File: config.mk
export PLATFORM = ihp-sg13g2
export DESIGN_NAME = axi_master_port_flat
export DESIGN_NICKNAME = d
export VERILOG_FILES = /design/src/rtl/axi_master_pkg.sv /design/src/rtl/axi_master_if.sv /design/src/rtl/axi_master_port.sv /design/src/flat_wrapper.sv
export SDC_FILE = /design/constraint.sdc
export NUM_CORES = 1
export LEC_CHECK = 0
export ABC_AREA = 0
export ABC_CLOCK_PERIOD_IN_PS = 2400
export BUFFER_PORTS_ARGS = -buffer_cell sg13g2_buf_2
export CAP_MARGIN = 5
export CORE_ASPECT_RATIO = 0.6
export CORE_MARGIN = 22
export CORE_UTILIZATION = 30
export CTS_BUF_LIST = sg13g2_buf_4 sg13g2_buf_8 sg13g2_buf_16
export DETAILED_ROUTE_END_ITERATION = 6
export GPL_TIMING_DRIVEN = 1
export PLACE_DENSITY = 0.64
export SLEW_MARGIN = 10
export SYNTH_ARGS = -nofsm -noshare
export SYNTH_HDL_FRONTEND = slang
export SYNTH_SLANG_ARGS = --single-unit
File: constraint.sdc
create_clock -name ACLK -period 2.4 [get_ports ACLK]
set_clock_uncertainty 0.15 [all_clocks]
set_input_delay 0.48 -clock ACLK [delete_from_list [all_inputs] [get_ports ACLK]]
set_output_delay 0.48 -clock ACLK [all_outputs]
set_load 0.02 [all_outputs]
File: src/rtl/axi_master_pkg.sv
// Shared types and constants for the AXI4 master port.
// Bus widths match the interconnect's AXI_define.svh widths.
package axi_master_pkg;

  localparam int AXI_ID_BITS    = 4;
  localparam int AXI_ADDR_BITS  = 32;
  localparam int AXI_LEN_BITS   = 8;
  localparam int AXI_SIZE_BITS  = 3;
  localparam int AXI_BURST_BITS = 2;
  localparam int AXI_DATA_BITS  = 32;
  localparam int AXI_STRB_BITS  = 4;
  localparam int AXI_RESP_BITS  = 2;

  localparam logic [AXI_BURST_BITS-1:0] BURST_INCR = 2'b01;
  localparam logic [AXI_SIZE_BITS-1:0]  SIZE_WORD  = 3'b010;
  localparam logic [AXI_RESP_BITS-1:0]  RESP_OKAY  = 2'b00;

  typedef logic [AXI_LEN_BITS-1:0] len_t;

  typedef enum logic [2:0] {
    S_IDLE,
    S_RADDR,
    S_RDATA,
    S_WADDR,
    S_WRESP
  } state_e;

  typedef struct packed {
    logic [AXI_ADDR_BITS-1:0] addr;
    len_t                     len;
    logic [AXI_DATA_BITS-1:0] wdata;
    logic [AXI_STRB_BITS-1:0] wstrb;
    logic                     write;
  } req_t;

  function automatic len_t clamp_len(
    input len_t len,
    input len_t max_len
  );
    return (len > max_len) ? max_len : len;
  endfunction

endpackage

File: src/rtl/axi_master_if.sv
// AXI4 channel bundle seen from one master port.
// RID/BID are not carried: one outstanding transaction needs no ID match.
interface axi_master_if;
  import axi_master_pkg::*;

  logic [AXI_ID_BITS-1:0]    ARID;
  logic [AXI_ADDR_BITS-1:0]  ARADDR;
  logic [AXI_LEN_BITS-1:0]   ARLEN;
  logic [AXI_SIZE_BITS-1:0]  ARSIZE;
  logic [AXI_BURST_BITS-1:0] ARBURST;
  logic                      ARVALID;
  logic                      ARREADY;

  logic [AXI_DATA_BITS-1:0]  RDATA;
  logic [AXI_RESP_BITS-1:0]  RRESP;
  logic                      RLAST;
  logic                      RVALID;
  logic                      RREADY;

  logic [AXI_ID_BITS-1:0]    AWID;
  logic [AXI_ADDR_BITS-1:0]  AWADDR;
  logic [AXI_LEN_BITS-1:0]   AWLEN;
  logic [AXI_SIZE_BITS-1:0]  AWSIZE;
  logic [AXI_BURST_BITS-1:0] AWBURST;
  logic                      AWVALID;
  logic                      AWREADY;

  logic [AXI_DATA_BITS-1:0]  WDATA;
  logic [AXI_STRB_BITS-1:0]  WSTRB;
  logic                      WLAST;
  logic                      WVALID;
  logic                      WREADY;

  logic [AXI_RESP_BITS-1:0]  BRESP;
  logic                      BVALID;
  logic                      BREADY;

  modport master (
    output ARID, ARADDR, ARLEN, ARSIZE, ARBURST, ARVALID,
    input  ARREADY,
    input  RDATA, RRESP, RLAST, RVALID,
    output RREADY,
    output AWID, AWADDR, AWLEN, AWSIZE, AWBURST, AWVALID,
    input  AWREADY,
    output WDATA, WSTRB, WLAST, WVALID,
    input  WREADY,
    input  BRESP, BVALID,
    output BREADY
  );

  modport slave (
    input  ARID, ARADDR, ARLEN, ARSIZE, ARBURST, ARVALID,
    output ARREADY,
    output RDATA, RRESP, RLAST, RVALID,
    input  RREADY,
    input  AWID, AWADDR, AWLEN, AWSIZE, AWBURST, AWVALID,
    output AWREADY,
    input  WDATA, WSTRB, WLAST, WVALID,
    output WREADY,
    output BRESP, BVALID,
    input  BREADY
  );

endinterface

File: src/rtl/axi_master_port.sv
// CPU/cache request to AXI4 initiator: INCR read bursts,
// single-beat writes with AW and W launched together.
module axi_master_port
  import axi_master_pkg::*;
#(
  parameter logic [AXI_ID_BITS-1:0] MASTER_ID = '0,
  parameter int                     MAX_LEN   = 3
) (
  input  logic                     ACLK,
  input  logic                     ARESET,
  input  logic                     req_valid,
  output logic                     req_ready,
  input  logic                     req_write,
  input  logic [AXI_ADDR_BITS-1:0] req_addr,
  input  logic [AXI_LEN_BITS-1:0]  req_len,
  input  logic [AXI_DATA_BITS-1:0] req_wdata,
  input  logic [AXI_STRB_BITS-1:0] req_wstrb,
  output logic                     rsp_valid,
  input  logic                     rsp_ready,
  output logic [AXI_DATA_BITS-1:0] rsp_rdata,
  output logic                     rsp_last,
  output logic                     rsp_err,
  axi_master_if.master             axi
);

  localparam len_t MAX_LEN_L = len_t'(MAX_LEN);

  state_e state_q, state_d;
  req_t   req_q, req_d;
  len_t   cnt_q, cnt_d;
  logic   aw_sent_q, aw_sent_d;
  logic   w_sent_q, w_sent_d;
  logic   aw_done, w_done;

  always_ff @(posedge ACLK) begin
    if (ARESET) begin
      state_q   <= S_IDLE;
      req_q     <= '0;
      cnt_q     <= '0;
      aw_sent_q <= 1'b0;
      w_sent_q  <= 1'b0;
    end else begin
      state_q   <= state_d;
      req_q     <= req_d;
      cnt_q     <= cnt_d;
      aw_sent_q <= aw_sent_d;
      w_sent_q  <= w_sent_d;
    end
  end

  // Payloads come straight from the latched request, so they stay
  // stable for as long as any VALID is held.
  assign axi.ARID    = MASTER_ID;
  assign axi.ARADDR  = req_q.addr;
  assign axi.ARLEN   = req_q.len;
  assign axi.ARSIZE  = SIZE_WORD;
  assign axi.ARBURST = BURST_INCR;
  assign axi.AWID    = MASTER_ID;
  assign axi.AWADDR  = req_q.addr;
  assign axi.AWLEN   = '0;
  assign axi.AWSIZE  = SIZE_WORD;
  assign axi.AWBURST = BURST_INCR;
  assign axi.WDATA   = req_q.wdata;
  assign axi.WSTRB   = req_q.wstrb;
  assign axi.WLAST   = 1'b1;
  assign rsp_rdata   = axi.RDATA;

  always_comb begin
    state_d     = state_q;
    req_d       = req_q;
    cnt_d       = cnt_q;
    aw_sent_d   = aw_sent_q;
    w_sent_d    = w_sent_q;
    aw_done     = 1'b0;
    w_done      = 1'b0;
    req_ready   = 1'b0;
    rsp_valid   = 1'b0;
    rsp_last    = 1'b0;
    rsp_err     = 1'b0;
    axi.ARVALID = 1'b0;
    axi.RREADY  = 1'b0;
    axi.AWVALID = 1'b0;
    axi.WVALID  = 1'b0;
    axi.BREADY  = 1'b0;
    unique case (state_q)
      S_IDLE: begin
        req_ready = 1'b1;
        if (req_valid) begin
          req_d.addr  = req_addr;
          req_d.len   = req_write ? '0 : clamp_len(req_len, MAX_LEN_L);
          req_d.wdata = req_wdata;
          req_d.wstrb = req_wstrb;
          req_d.write = req_write;
          aw_sent_d   = 1'b0;
          w_sent_d    = 1'b0;
          state_d     = req_write ? S_WADDR : S_RADDR;
        end
      end
      S_RADDR: begin
        axi.ARVALID = 1'b1;
        if (axi.ARREADY) begin
          cnt_d   = '0;
          state_d = S_RDATA;
        end
      end
      S_RDATA: begin
        axi.RREADY = rsp_ready;
        rsp_valid  = axi.RVALID;
        rsp_last   = axi.RLAST;
        rsp_err    = axi.RVALID &
                     ((axi.RRESP != RESP_OKAY) |
                      (axi.RLAST != (cnt_q == req_q.len)));
        if (axi.RVALID && rsp_ready) begin
          // Saturate so a slave that never sends RLAST cannot wrap us.
          if (cnt_q != '1)
            cnt_d = cnt_q + len_t'(1);
          if (axi.RLAST)
            state_d = S_IDLE;
        end
      end
      S_WADDR: begin
        axi.AWVALID = ~aw_sent_q;
        axi.WVALID  = ~w_sent_q;
        aw_done     = aw_sent_q | axi.AWREADY;
        w_done      = w_sent_q | axi.WREADY;
        aw_sent_d   = aw_done;
        w_sent_d    = w_done;
        if (aw_done && w_done)
          state_d = S_WRESP;
      end
      S_WRESP: begin
        axi.BREADY = rsp_ready;
        rsp_valid  = axi.BVALID;
        rsp_last   = 1'b1;
        rsp_err    = axi.BVALID & (axi.BRESP != RESP_OKAY);
        if (axi.BVALID && rsp_ready)
          state_d = S_IDLE;
      end
      default: state_d = S_IDLE;
    endcase
  end

endmodule
File: src/flat_wrapper.sv
// flat-port wrapper written by rule: the top's interface ports become plain ports
module axi_master_port_flat import axi_master_pkg::*;
#(
  parameter logic [AXI_ID_BITS-1:0] MASTER_ID = '0,
  parameter int                     MAX_LEN   = 3
)
  (ACLK, ARESET, req_valid, req_ready, req_write, req_addr, req_len, req_wdata, req_wstrb, rsp_valid, rsp_ready, rsp_rdata, rsp_last, rsp_err, axi_ARID, axi_ARADDR, axi_ARLEN, axi_ARSIZE, axi_ARBURST, axi_ARVALID, axi_ARREADY, axi_RDATA, axi_RRESP, axi_RLAST, axi_RVALID, axi_RREADY, axi_AWID, axi_AWADDR, axi_AWLEN, axi_AWSIZE, axi_AWBURST, axi_AWVALID, axi_AWREADY, axi_WDATA, axi_WSTRB, axi_WLAST, axi_WVALID, axi_WREADY, axi_BRESP, axi_BVALID, axi_BREADY);
  axi_master_if axi_i ();
  input  logic ACLK;
  input  logic ARESET;
  input  logic req_valid;
  output logic req_ready;
  input  logic req_write;
  input  logic [AXI_ADDR_BITS-1:0] req_addr;
  input  logic [AXI_LEN_BITS-1:0] req_len;
  input  logic [AXI_DATA_BITS-1:0] req_wdata;
  input  logic [AXI_STRB_BITS-1:0] req_wstrb;
  output logic rsp_valid;
  input  logic rsp_ready;
  output logic [AXI_DATA_BITS-1:0] rsp_rdata;
  output logic rsp_last;
  output logic rsp_err;
  output wire logic [$bits(axi_i.ARID)-1:0] axi_ARID;
  output wire logic [$bits(axi_i.ARADDR)-1:0] axi_ARADDR;
  output wire logic [$bits(axi_i.ARLEN)-1:0] axi_ARLEN;
  output wire logic [$bits(axi_i.ARSIZE)-1:0] axi_ARSIZE;
  output wire logic [$bits(axi_i.ARBURST)-1:0] axi_ARBURST;
  output wire logic [$bits(axi_i.ARVALID)-1:0] axi_ARVALID;
  input wire logic [$bits(axi_i.ARREADY)-1:0] axi_ARREADY;
  input wire logic [$bits(axi_i.RDATA)-1:0] axi_RDATA;
  input wire logic [$bits(axi_i.RRESP)-1:0] axi_RRESP;
  input wire logic [$bits(axi_i.RLAST)-1:0] axi_RLAST;
  input wire logic [$bits(axi_i.RVALID)-1:0] axi_RVALID;
  output wire logic [$bits(axi_i.RREADY)-1:0] axi_RREADY;
  output wire logic [$bits(axi_i.AWID)-1:0] axi_AWID;
  output wire logic [$bits(axi_i.AWADDR)-1:0] axi_AWADDR;
  output wire logic [$bits(axi_i.AWLEN)-1:0] axi_AWLEN;
  output wire logic [$bits(axi_i.AWSIZE)-1:0] axi_AWSIZE;
  output wire logic [$bits(axi_i.AWBURST)-1:0] axi_AWBURST;
  output wire logic [$bits(axi_i.AWVALID)-1:0] axi_AWVALID;
  input wire logic [$bits(axi_i.AWREADY)-1:0] axi_AWREADY;
  output wire logic [$bits(axi_i.WDATA)-1:0] axi_WDATA;
  output wire logic [$bits(axi_i.WSTRB)-1:0] axi_WSTRB;
  output wire logic [$bits(axi_i.WLAST)-1:0] axi_WLAST;
  output wire logic [$bits(axi_i.WVALID)-1:0] axi_WVALID;
  input wire logic [$bits(axi_i.WREADY)-1:0] axi_WREADY;
  input wire logic [$bits(axi_i.BRESP)-1:0] axi_BRESP;
  input wire logic [$bits(axi_i.BVALID)-1:0] axi_BVALID;
  output wire logic [$bits(axi_i.BREADY)-1:0] axi_BREADY;
  assign axi_ARID = axi_i.ARID;
  assign axi_ARADDR = axi_i.ARADDR;
  assign axi_ARLEN = axi_i.ARLEN;
  assign axi_ARSIZE = axi_i.ARSIZE;
  assign axi_ARBURST = axi_i.ARBURST;
  assign axi_ARVALID = axi_i.ARVALID;
  assign axi_i.ARREADY = axi_ARREADY;
  assign axi_i.RDATA = axi_RDATA;
  assign axi_i.RRESP = axi_RRESP;
  assign axi_i.RLAST = axi_RLAST;
  assign axi_i.RVALID = axi_RVALID;
  assign axi_RREADY = axi_i.RREADY;
  assign axi_AWID = axi_i.AWID;
  assign axi_AWADDR = axi_i.AWADDR;
  assign axi_AWLEN = axi_i.AWLEN;
  assign axi_AWSIZE = axi_i.AWSIZE;
  assign axi_AWBURST = axi_i.AWBURST;
  assign axi_AWVALID = axi_i.AWVALID;
  assign axi_i.AWREADY = axi_AWREADY;
  assign axi_WDATA = axi_i.WDATA;
  assign axi_WSTRB = axi_i.WSTRB;
  assign axi_WLAST = axi_i.WLAST;
  assign axi_WVALID = axi_i.WVALID;
  assign axi_i.WREADY = axi_WREADY;
  assign axi_i.BRESP = axi_BRESP;
  assign axi_i.BVALID = axi_BVALID;
  assign axi_BREADY = axi_i.BREADY;
  axi_master_port #(.MASTER_ID(MASTER_ID), .MAX_LEN(MAX_LEN)) u_core (.ACLK(ACLK), .ARESET(ARESET), .req_valid(req_valid), .req_ready(req_ready), .req_write(req_write), .req_addr(req_addr), .req_len(req_len), .req_wdata(req_wdata), .req_wstrb(req_wstrb), .rsp_valid(rsp_valid), .rsp_ready(rsp_ready), .rsp_rdata(rsp_rdata), .rsp_last(rsp_last), .rsp_err(rsp_err), .axi(axi_i));
endmodule
==> results of run 1 <==
## state kept, by name, indices dropped and copies added, names as in the netlist
| register | flops |
|---|---|
| u_core.aw_sent_q | 1 |
| u_core.axi.ARADDR | 32 |
| u_core.axi.ARLEN | 2 |
| u_core.axi.WDATA | 32 |
| u_core.axi.WSTRB | 4 |
| u_core.cnt_q | 8 |
| u_core.state_q | 3 |
| u_core.w_sent_q | 1 |
## report_power, final
part	switching [mW]	internal, mW
sequential	0.0410	1.99
combinational	0.317	0.180
clock	0.452	1.01
## metrics by stage
stage	hold slack, ns	util (%)	setup WS, ns
4_1_cts	0.1491	42.32	0.4161
2_1_floorplan	0.1405	-	0.9526
3_3_place_gp	0.1379	39.06	0.6969
5_1_grt	0.1673	42.32	0.3395
6_report	0.1448	42.32	0.4301
3_5_place_dp	0.1403	39.06	0.6544
## cells by family after synthesis
kind of cell | Yosys count | synth area share [%]
and+or+nand+nor | 220 | 22.33
DFF | 83 | 52.12
muxes | 1 | 0.2326
xor gates and xnor gates | 2 | 0.3721
AOI/OAI and AO/OA | 98 | 11.79
buffers and inverters | 135 | 12.98
other | 2 | 0.1861
## critical path: stages, from the launching register on
cell and delay (ns):
dfrbpq_1 0.22, nor4_1 0.20, nand4_1 0.21, mux2_1 0.20, nand3b_1 0.10, buf_2 0.12
## cell type report
cell class	instances	area, um2
Clock buffer	17	749.3
Multi-Input combinational cell	321	2709
Timing Repair Buffer	244	2154
Inverter	9	48.99
Fill cell	1610	14500
Tie cell	116	841.9
Clock inverter	13	70.76
Sequential cell	83	4066
## per-layer routing
metal   share of wire [%]  global-route usage, %
Metal5              0.037                      0
Metal4               0.20                      0
Metal3                 51                  12.49
Metal2                 49                  13.68
## how the worst max path moves through the flow
stage,slack (ns),end,depth (start not counted),start
after floorplan,0.95,rsp_err,4,axi_RLAST
after global placement,0.70,u_core.axi.WDATA[12],8,req_valid
after detailed placement,0.65,u_core.axi.WDATA[12],8,req_valid
after CTS,0.42,rsp_err,5,u_core.cnt_q[4]
after global routing,0.34,rsp_err,5,u_core.cnt_q[4]
final,0.43,rsp_err,5,u_core.cnt_q[4]
## cells in the mapped netlist (all sizes together)
| cell type | count |
|---|---|
| tielo | 1 |
| xnor2 | 2 |
| nand2b | 3 |
| nand3b | 3 |
| o21ai | 11 |
| tiehi | 1 |
| inv | 9 |
| nand3 | 10 |
| a21o | 2 |
| nand4 | 9 |
| nor4 | 6 |
| and3 | 1 |
| buf | 126 |
| a22oi | 4 |
| a221oi | 3 |
| nand2 | 150 |
| nor2b | 2 |
| dfrbpq | 83 |
| a21oi | 78 |
| and2 | 4 |
| mux2 | 1 |
| nor3 | 5 |
| nor2 | 17 |
| or2 | 9 |
| or3 | 1 |
==> results by group, run 1 <==
Yosys
  – Ys Warns: 1
  – Post-synthesis cell count: approximately 540
  – Area contributors post-synth: dfrbpq_1 52%, nand2_1 14%, buf_1 11%
  – Synth cell types: 29
  – Yosys top cell by area: dfrbpq_1
  – Mean post-synth cell area: roughly 14 um2
  – Post-Syn Area: just under 8000 um2
  – Yosys reg bits: 83
  – Sequential fraction of the synthesis area: 52.12%
  – Post-synth top area share: between 50% and 60%

Setup path
  – Critical Path RT: roughly 1.8 ns
  – Worst r2r dst: u_core.cnt_q[0]
  – Reg2reg setup slack: about 0.75 ns
  – Critical Path End Type: primary output
  – R2R depth: 6
  – CP Max Fanout: 5
  – Startpoint types: flop
  – Worst R2R Start: u_core.state_q[1]
  – Crit path DAT: between 1 and 1.5 ns
  – Critical setup path kind: flop to primary output

Min path
  – WHS Endpoint: u_core.axi.WDATA[1]
  – Hold_sp: u_core.axi.WDATA[1]
  – Hold WC Path Type: flop to flop
  – Hold path depth: 2

Cells and area
  – Highest-count cells in the layout ignoring fill and taps: 207 x buf_2, 150 x nand2_1, 88 x tiehi
  – Nets: approximately 920
  – N_diodes: 0
  – Area added between synthesis and finish: 36.37%
  – Non-filler instance count after layout: approximately 800
  – Final instance area: about 11000 um2
  – Share of layout cells above drive strength 1: 28.14%
  – Most common cell after layout, fill and taps aside: buf_2

STA
  – Final setup vio count: 0
  – Hold Fails Final Rpt: 0
  – Period utilization: slightly above 80%
  – Final setup TNS: 0 ns
  – Max-fanout violation count: 1
  – Unrepaired setup endpoints after global routing: false
  – Tightest Pin Transition: just over 0.3 ns
  – Achievable Freq: a little over 0.5 GHz
  – Max-slew violations: 0
  – Fin crit period: between 1.5 and 2 ns
  – Max-slew headroom: slightly below 90%

Clock network
  – Post-CTS Hold Fix Bufs: 0
  – Post-CTS sizing: 0
  – Setup Buffers After CTS: 0
  – Clock-pin transition on the worst setup and hold timing paths: around 0.030 ns
  – Total CTS buffers: 17
  – CTS max path bufs: 2
  – Worst-skew pair later-pin latency: approximately 0.29 ns
  – H-tree depth: 4
  – Sink Count: slightly above 80
  – CTS Root Cell: buf_8
  – CTS tree: done

Place
  – GP Congestion: 0.6100
  – HPWL Detailed: ~18000 um
  – # port buffers: ~200
  – Placement Cell Area: slightly below 10000 um2
  – Placed Cells: slightly below 800

Route
  – First DRT Iteration DRCs: ~110
  – DRC errors left: 0
  – Metal2 WL: 10470 um
  – Vias per inst: about 5
  – Metal3 Wirelength: between 10000 and 15000 um
  – Pre-antenna DRT Iters: 4
  – Antenna-violating nets left: 0
  – DR vias: around 4000
  – WL Metal4: around 44 um
  – WL final: 21490 um
  – Wire length per cell: roughly 27 um

Die
  – Starting Density: between 30% and 40%
  – Core footprint: about 25000 um2
  – Ports: around 300
  – Die Width: about 250 um
  – Chip height: 168.9 um
  – Tapcells: 0
  – Die area: around 43000 um2
  – Num rows: 32

Outcome
  – Violated checks: max-fanout violations
  – Outcome: complete, but fails checks

Pwr
  – Worst vdd ir: approximately 5400 uV
  – Pwr dens: 375.7 nW/um2
  – Tot Pwr: between 3 and 4 mW
  – P_leak: around 950 nW

Global routing
  – Antenna violations before repair: 0
  – Grt ovf: 0
  – Total GRT Usage: roughly 6.5%
  – Vias in the first global route: roughly 4400
  – First-pass GRT wire length: roughly 31000 um
  – Largest net degree at the start of global routing: 17

Run
  – Max cap viols: 0
Power figures use the tool's default switching activity.
==> run 2: changes to the inputs <==
- ABC_CLOCK_PERIOD_IN_PS: 2400 -> 1800
- PLACE_DENSITY: 0.64 -> 0.67
- clock period: 2.4 -> 1.8 ns (I/O delays scaled with it)
==> run 2 against run 1 <==
  * The run still ends with max-fanout violations unresolved
  * Final area rose by 0.48%
  * Sequential share of layout area fell by 0.15 points
  * Non-clock buffer count increased by 4
  * Utilization rose by 0.20 points
  * Largest cell class unchanged
  * First-iteration DRC count rose by 20%
  * Via count is 1.1% lower
==> results by group, run 2 (synthesized netlist as in run 1, its figures left out) <==
Outcome
  – Outcome: complete, but fails checks (unchanged)
  – Violated checks: max-fanout violations (unchanged)

Cells and area
  – Area taken by multi-input logic gates: 2723 um2 (was 2709 um2)
  – Final instance area: 10690 um2 (was 10640 um2)
  – N_diodes: 0 (unchanged)
  – Highest-count cells in the layout ignoring fill and taps: 204 x buf_2, 150 x nand2_1, 88 x tiehi (was 207 x buf_2, 150 x nand2_1, 88 x tiehi)
  – FILL cells: 1611 (was 1610)
  – Register area: 4070 um2 (was 4066 um2)
  – Most common cell after layout, fill and taps aside: buf_2 (unchanged)
  – Fin util: 42.52% (was 42.32%)
  – Share of layout cells above drive strength 1: 28.13% (was 28.14%)
  – Area added between synthesis and finish: 37.02% (was 36.37%)
  – Nets: 919 (was 915)

Setup path
  – Critical Path RT: 1.29 ns (was 1.77 ns)
  – Critical setup path kind: flop to primary output (unchanged)
  – CP Max Fanout: 5 (unchanged)
  – Crit path DAT: 1.21 ns (was 1.34 ns)
  – Critical Path End Type: primary output (unchanged)
  – Startpoint types: flop (unchanged)
  – CP max-delay cell: dfrbpq_1 (unchanged)
  – Max stage delay on crit path: 0.23 ns (was 0.22 ns)
  – Worst path cell trace: nor4_2 > nand4_1 > mux2_1 > nand3b_1 > buf_2 (was nor4_1 > nand4_1 > mux2_1 > nand3b_1 > buf_2)

STA
  – Max-fanout violation count: 1 (unchanged)
  – Final setup vio count: 0 (unchanged)
  – Max-slew violations: 0 (unchanged)
  – Fin crit period: between 1.5 and 2 ns
  – Achievable Freq: 0.5819 GHz
  – Period utilization: roughly 95%
  – Unrepaired setup endpoints after global routing: true (was false)
  – Max-slew headroom: 87.37% (was 87.66%)
  – Tightest Pin Transition: 0.3167 ns (was 0.3093 ns)
  – Hold Fails Final Rpt: 0 (unchanged)

Clock network
  – H-tree depth: 4 (unchanged)
  – CTS Root Cell: buf_8 (unchanged)
  – CTS max path bufs: 2 (unchanged)
  – CTS tree: done (unchanged)
  – Sink Count: 83 (unchanged)
  – Clock-pin transition on the worst setup and hold timing paths: 0.03 ns (about the same)
  – Post-CTS Hold Fix Bufs: 0 (unchanged)
  – Worst-skew pair later-pin latency: 0.29 ns (about the same)
  – Total CTS buffers: 17 (unchanged)

Min path
  – Hold WC Path Type: input port to flop (was flop to flop)

Run
  – Max cap viols: 0 (unchanged)

Place
  – # port buffers: 201 (unchanged)
  – Placement Cell Area: 9850 um2 (was 9820 um2)
  – HPWL Detailed: 18400 um (was 18320 um)
  – GP Congestion: 0.6147 (was 0.6100)

Die
  – Chip height: 168.9 um (unchanged)
  – Tapcells: 0 (unchanged)
  – Num rows: 32 (unchanged)
  – Core footprint: 25140 um2 (unchanged)
  – Starting Density: 31.03% (unchanged)
  – Die area: 42600 um2 (unchanged)
  – Die Width: 252.2 um (unchanged)
  – Ports: 299 (unchanged)

Route
  – Vias per inst: 4.786 (was 4.862)
  – Wire length per cell: 26.93 um (was 26.76 um)
  – Antenna-violating nets left: 0 (unchanged)
  – DR vias: 3862 (was 3904)
  – First DRT Iteration DRCs: 137 (was 114)
  – Pre-antenna DRT Iters: 4 (unchanged)
  – DRC errors left: 0 (unchanged)
  – WL final: 21740 um (was 21490 um)

Pwr
  – Tot Pwr: 5.355 mW (was 3.997 mW)
  – Worst vdd ir: 13860 uV (was 5370 uV)
  – P_leak: 950.2 nW (was 952.8 nW)
  – Pwr dens: 500.9 nW/um2 (was 375.7 nW/um2)

Global routing
  – Total GRT Usage: 6.662% (was 6.527%)
  – Grt ovf: 0 (unchanged)
  – First-pass GRT wire length: 31160 um (was 30970 um)
  – Antenna violations before repair: 0 (unchanged)
  – Vias in the first global route: 4314 (was 4351)
  – Largest net degree at the start of global routing: 17 (unchanged)
==> run 2: cell types whose count changed in the layout (fill, tap and decap cells not counted), sizes merged <==
cell,previous run,this run
buf,261,265
==> run 2: worst max-delay path, delay by kind of cell, from the launching register on <==
kind	cells	cell delay, ns
AND/OR/NAND/NOR	3	0.39
flip-flops	1	0.23
multiplexers	1	0.17
buffers and inverters	1	0.12
==> run 2: final cells by class <==
| type | instances | share of cell area [%] |
|---|---|---|
| flip-flops and latches | 83 | 38.07 |
| multi-input cells | 321 | 25.48 |
| repair buffers | 248 | 20.45 |
| tie cells | 116 | 7.875 |
| clock buffers | 17 | 7.010 |
| clock inverters | 13 | 0.6619 |
| inverters | 9 | 0.4583 |
==> run 2: through the flow <==
step           setup TNS [ns]  std cells  hold WS (ns)  worst slack [ns]
3_3_place_gp                0        777        0.1386            0.3176
6_report                    0        807       0.08737           0.08161
3_5_place_dp                0        777        0.1410            0.3288
4_1_cts                     0        807       0.06234          0.009693
5_1_grt              -0.02397        807       0.06704          -0.02397
2_1_floorplan               0        655        0.1405            0.4794
==> run 2: metal layers <==
| layer | global-route usage (%) | wire, um | vias up |
|---|---|---|---|
| Metal5 | 0 | 0 | - |
| Metal4 | 0 | 53 | 0 |
| Metal3 | 12.83 | 11130 | 14 |
| Metal2 | 13.85 | 10550 | 1705 |
| Metal1 | - | - | 2143 |
==> run 2: timing repair <==
action / 4_1_cts / 5_1_grt
setup buffers: 0 / 0
gates resized for setup: 0 / 5
setup endpoints to repair: 0 / 4
==> run 2: final timing paths <==
path	from	to	slack, ns	depth (start not counted)
max	u_core.cnt_q[4]	rsp_err	0.08	5
min	req_wdata[8]	u_core.axi.WDATA[8]	0.09	3
max reg2reg	u_core.state_q[1]	u_core.axi.WSTRB[0]	0.36	8
min reg2reg	u_core.axi.WDATA[29]	u_core.axi.WDATA[29]	0.15	2
==> run 2: power by group <==
part / internal (mW) / total [mW] / switching, mW
combinational: 0.244 / 0.670 / 0.426
clock: 1.35 / 1.97 / 0.619
sequential: 2.66 / 2.71 / 0.0564
total: 4.25 / 5.35 / 1.10
==> run 3: changes to the inputs <==
- ABC_AREA: 0 -> 1
==> run 3 against run 2 <==
  * The run still ends with max-fanout violations unresolved
  * Non-clock buffer count grew 6
  * Global-route usage decreased by 0.25 points
  * Die area is 0.64% lower
  * Final area rose by 0.22%
  * Sequential share of layout area down 0.12 points
  * Final cell count is 1.9% higher
  * Synthesized cell count rose by 1.3%
  * Hold slack lost 0.040 ns
  * Largest power group unchanged
  * Critical path depth up 1
  * Register-to-register slack worse by 0.07 ns
  * Fmax up 0.12%
  * Wire length shrank 5.2%
==> results by group, run 3 <==
Outcome
  – Outcome: complete, but fails checks (unchanged)
  – Violated checks: max-fanout violations (unchanged)

Global routing
  – Vias in the first global route: 4245 (was 4314)
  – Antenna violations before repair: 0 (unchanged)
  – First-pass GRT wire length: 29900 um (was 31160 um)
  – Largest net degree at the start of global routing: 17 (unchanged)
  – Total GRT Usage: 6.412% (was 6.662%)
  – Grt ovf: 0 (unchanged)

Cells and area
  – Area added between synthesis and finish: 38.45% (was 37.02%)
  – N_diodes: 0 (unchanged)
  – Share of layout cells above drive strength 1: 28.35% (was 28.13%)
  – Most common cell after layout, fill and taps aside: buf_2 (unchanged)
  – Non-filler instance count after layout: 822 (was 807)
  – Fin util: 42.81% (was 42.52%)
  – Highest-count cells in the layout ignoring fill and taps: 205 x buf_2, 101 x inv_1, 88 x tiehi (was 204 x buf_2, 150 x nand2_1, 88 x tiehi)
  – Nets: 934 (was 919)

Clock network
  – Sink Count: 83 (unchanged)
  – Worst-skew pair later-pin latency: 0.30 ns (was 0.29 ns)
  – Total CTS buffers: 17 (unchanged)
  – CTS Root Cell: buf_8 (unchanged)
  – Post-CTS Hold Fix Bufs: 0 (unchanged)
  – H-tree depth: 4 (unchanged)
  – CTS tree: done (unchanged)
  – Clock-pin transition on the worst setup and hold timing paths: 0.03 ns (about the same)
  – CTS max path bufs: 2 (unchanged)

Yosys
  – Top post-synthesis cells by count: 110 x buf_1, 88 x inv_1, 83 x dfrbpq_1 (was 150 x nand2_1, 113 x buf_1, 83 x dfrbpq_1)
  – Yosys top cell by area: dfrbpq_1 (unchanged)
  – Top-count cell post-synth: buf_1 (was nand2_1)
  – Mean post-synth cell area: 14.12 um2 (was 14.42 um2)
  – Yosys reg bits: 83 (unchanged)
  – Area contributors post-synth: dfrbpq_1 53%, buf_1 10%, a21oi_1 9.4% (was dfrbpq_1 52%, nand2_1 14%, buf_1 11%)
  – Main synth FF type: dfrbpq_1 (unchanged)
  – Sequential fraction of the synthesis area: 52.54% (was 52.12%)
  – Post-synthesis cell count: 548 (was 541)
  – Synth cell types: 27 (was 29)
  – Ys Warns: 1 (unchanged)
  – Post-Syn Area: 7738 um2 (was 7802 um2)
  – Post-synth top area share: 52.54% (was 52.12%)

Min path
  – Hold WC Path Type: input port to flop (unchanged)

Die
  – Num rows: 32 (unchanged)
  – Ports: 299 (unchanged)
  – Die Width: 251.3 um (was 252.2 um)
  – Core footprint: 25020 um2 (was 25140 um2)
  – Die area: 42330 um2 (was 42600 um2)
  – Chip height: 168.4 um (was 168.9 um)
  – Starting Density: 30.92% (was 31.03%)
  – Tapcells: 0 (unchanged)

Pwr
  – Worst vdd ir: 9468 uV (was 13860 uV)
  – Net switching power: 2.144 mW (was 1.101 mW)
  – Tot Pwr: 7.428 mW (was 5.355 mW)
  – Reg power frac: 46.2% (was 50.7%)
  – Sw Share: 28.87% (was 20.57%)
  – Clock group share of total power: 26.5% (was 36.8%)
  – Internal: 5.283 mW (was 4.252 mW)
  – Comb pwr share: 27.2% (was 12.5%)
  – Pwr dens: 693.3 nW/um2 (was 500.9 nW/um2)
  – P_leak: 949.0 nW (was 950.2 nW)

Route
  – Pre-antenna DRT Iters: 4 (unchanged)
  – DRC errors left: 0 (unchanged)
  – Wire length per cell: 25.08 um (was 26.93 um)
  – Antenna-violating nets left: 0 (unchanged)
  – First DRT Iteration DRCs: 123 (was 137)
  – WL final: 20610 um (was 21740 um)
  – DR vias: 3818 (was 3862)
  – Vias per inst: 4.645 (was 4.786)

Setup path
  – Critical Path RT: 1.29 ns (about the same)
  – Critical setup path kind: flop to primary output (unchanged)
  – Crit path DAT: 1.21 ns (about the same)
  – Critical Path End Type: primary output (unchanged)
  – CP Max Fanout: 6 (was 5)
  – Startpoint types: flop (unchanged)

STA
  – Fin crit period: 1.716 ns (was 1.718 ns)
  – Max-slew violations: 0 (unchanged)
  – Period utilization: 95.35% (was 95.47%)
  – Hold Fails Final Rpt: 0 (unchanged)
  – Max-slew headroom: 88.66% (was 87.37%)
  – Final setup TNS: 0 ns (unchanged)
  – Final setup vio count: 0 (unchanged)
  – Unrepaired setup endpoints after global routing: false (was true)
  – Achievable Freq: 0.5826 GHz (was 0.5819 GHz)
  – Tightest Pin Transition: 0.2844 ns (was 0.3167 ns)
  – Max-fanout violation count: 1 (unchanged)
  – Final worst-path setup slack: 0.08367 ns (was 0.08161 ns)

Place
  – HPWL Detailed: 17630 um (was 18400 um)
  – Dpl ws: 0.2335 ns (was 0.3288 ns)
  – # port buffers: 201 (unchanged)
  – GP Congestion: 0.6017 (was 0.6147)
  – Placed Cells: 790 (was 777)

Run
  – Max cap viols: 0 (unchanged)
[run 3: repair_timing]
| action | 4_1_cts | 5_1_grt |
|---|---|---|
| endpoints found under the setup margin | 0 | 2 |
| gates resized for setup | 0 | 1 |
| setup buffers | 0 | 2 |
[run 3: cells by family after synthesis]
| kind of cell | Yosys count | synth area share (%) |
|---|---|---|
| AO/OA/AOI/OAI | 158 | 18.64 |
| XOR/XNOR | 2 | 0.3752 |
| buffers and inverters | 214 | 18.45 |
| flip-flops | 83 | 52.54 |
| other | 2 | 0.1876 |
| AND/OR/NAND/NOR | 89 | 9.801 |
[run 3: metal layers]
layer | track usage (%) | wire, um | vias up
Metal2 | 14.24 | 10340 | 1651
Metal5 | 0 | 12 | -
Metal3 | 11.63 | 10190 | 26
Metal1 | - | - | 2137
Metal4 | 0 | 71 | 4
[run 3: per-stage QoR]
| step | area (um2) | hold slack, ns |
|---|---|---|
| floorplan | 8566 | 0.1351 |
| global placement | 9854 | 0.1614 |
| detailed placement | 9869 | 0.1613 |
| CTS | 10690 | 0.03593 |
| global route | 10710 | 0.03149 |
| finish | 10710 | 0.04703 |
[run 3: cell type report]
cell class                      instances  area [um2]
Clock inverter                         13       70.76
Timing Repair Buffer                  254        2248
Tie cell                              116       841.9
Sequential cell                        83        4066
Fill cell                            1576       14310
Inverter                               90       497.1
Clock buffer                           17       749.3
Multi-Input combinational cell        249        2241
[run 3: worst paths after layout]
path,startpoint,endpoint,slack [ns],depth (start not counted)
worst min register to register,u_core.aw_sent_q,u_core.aw_sent_q,0.17,2
worst max-delay path,u_core.cnt_q[4],rsp_err,0.08,6
worst min-delay path,ARESET,u_core.axi.ARLEN[0],0.05,2
worst max register to register,u_core.state_q[2],u_core.axi.ARADDR[7],0.29,9
[run 3: worst max-delay path, stage by stage, from the launching register on]
cell and delay [ns]:
dfrbpq_1 0.22, nor4_2 0.14, nand4_1 0.17, and2_1 0.11, o21ai_1 0.09, nand2_1 0.07
buf_2 0.11
[run 3: power by group through the flow]
| stage | combinational (mW) | sequential (mW) | clock, mW |
|---|---|---|---|
| floorplan | 1.02 | 3.64 | 0 |
| global placement | 2.00 | 3.45 | 0 |
| detailed placement | 2.03 | 3.46 | 0 |
| CTS | 2.04 | 3.44 | 2.03 |
| global route | 2.22 | 3.49 | 2.09 |
| finish | 2.02 | 3.43 | 1.97 |
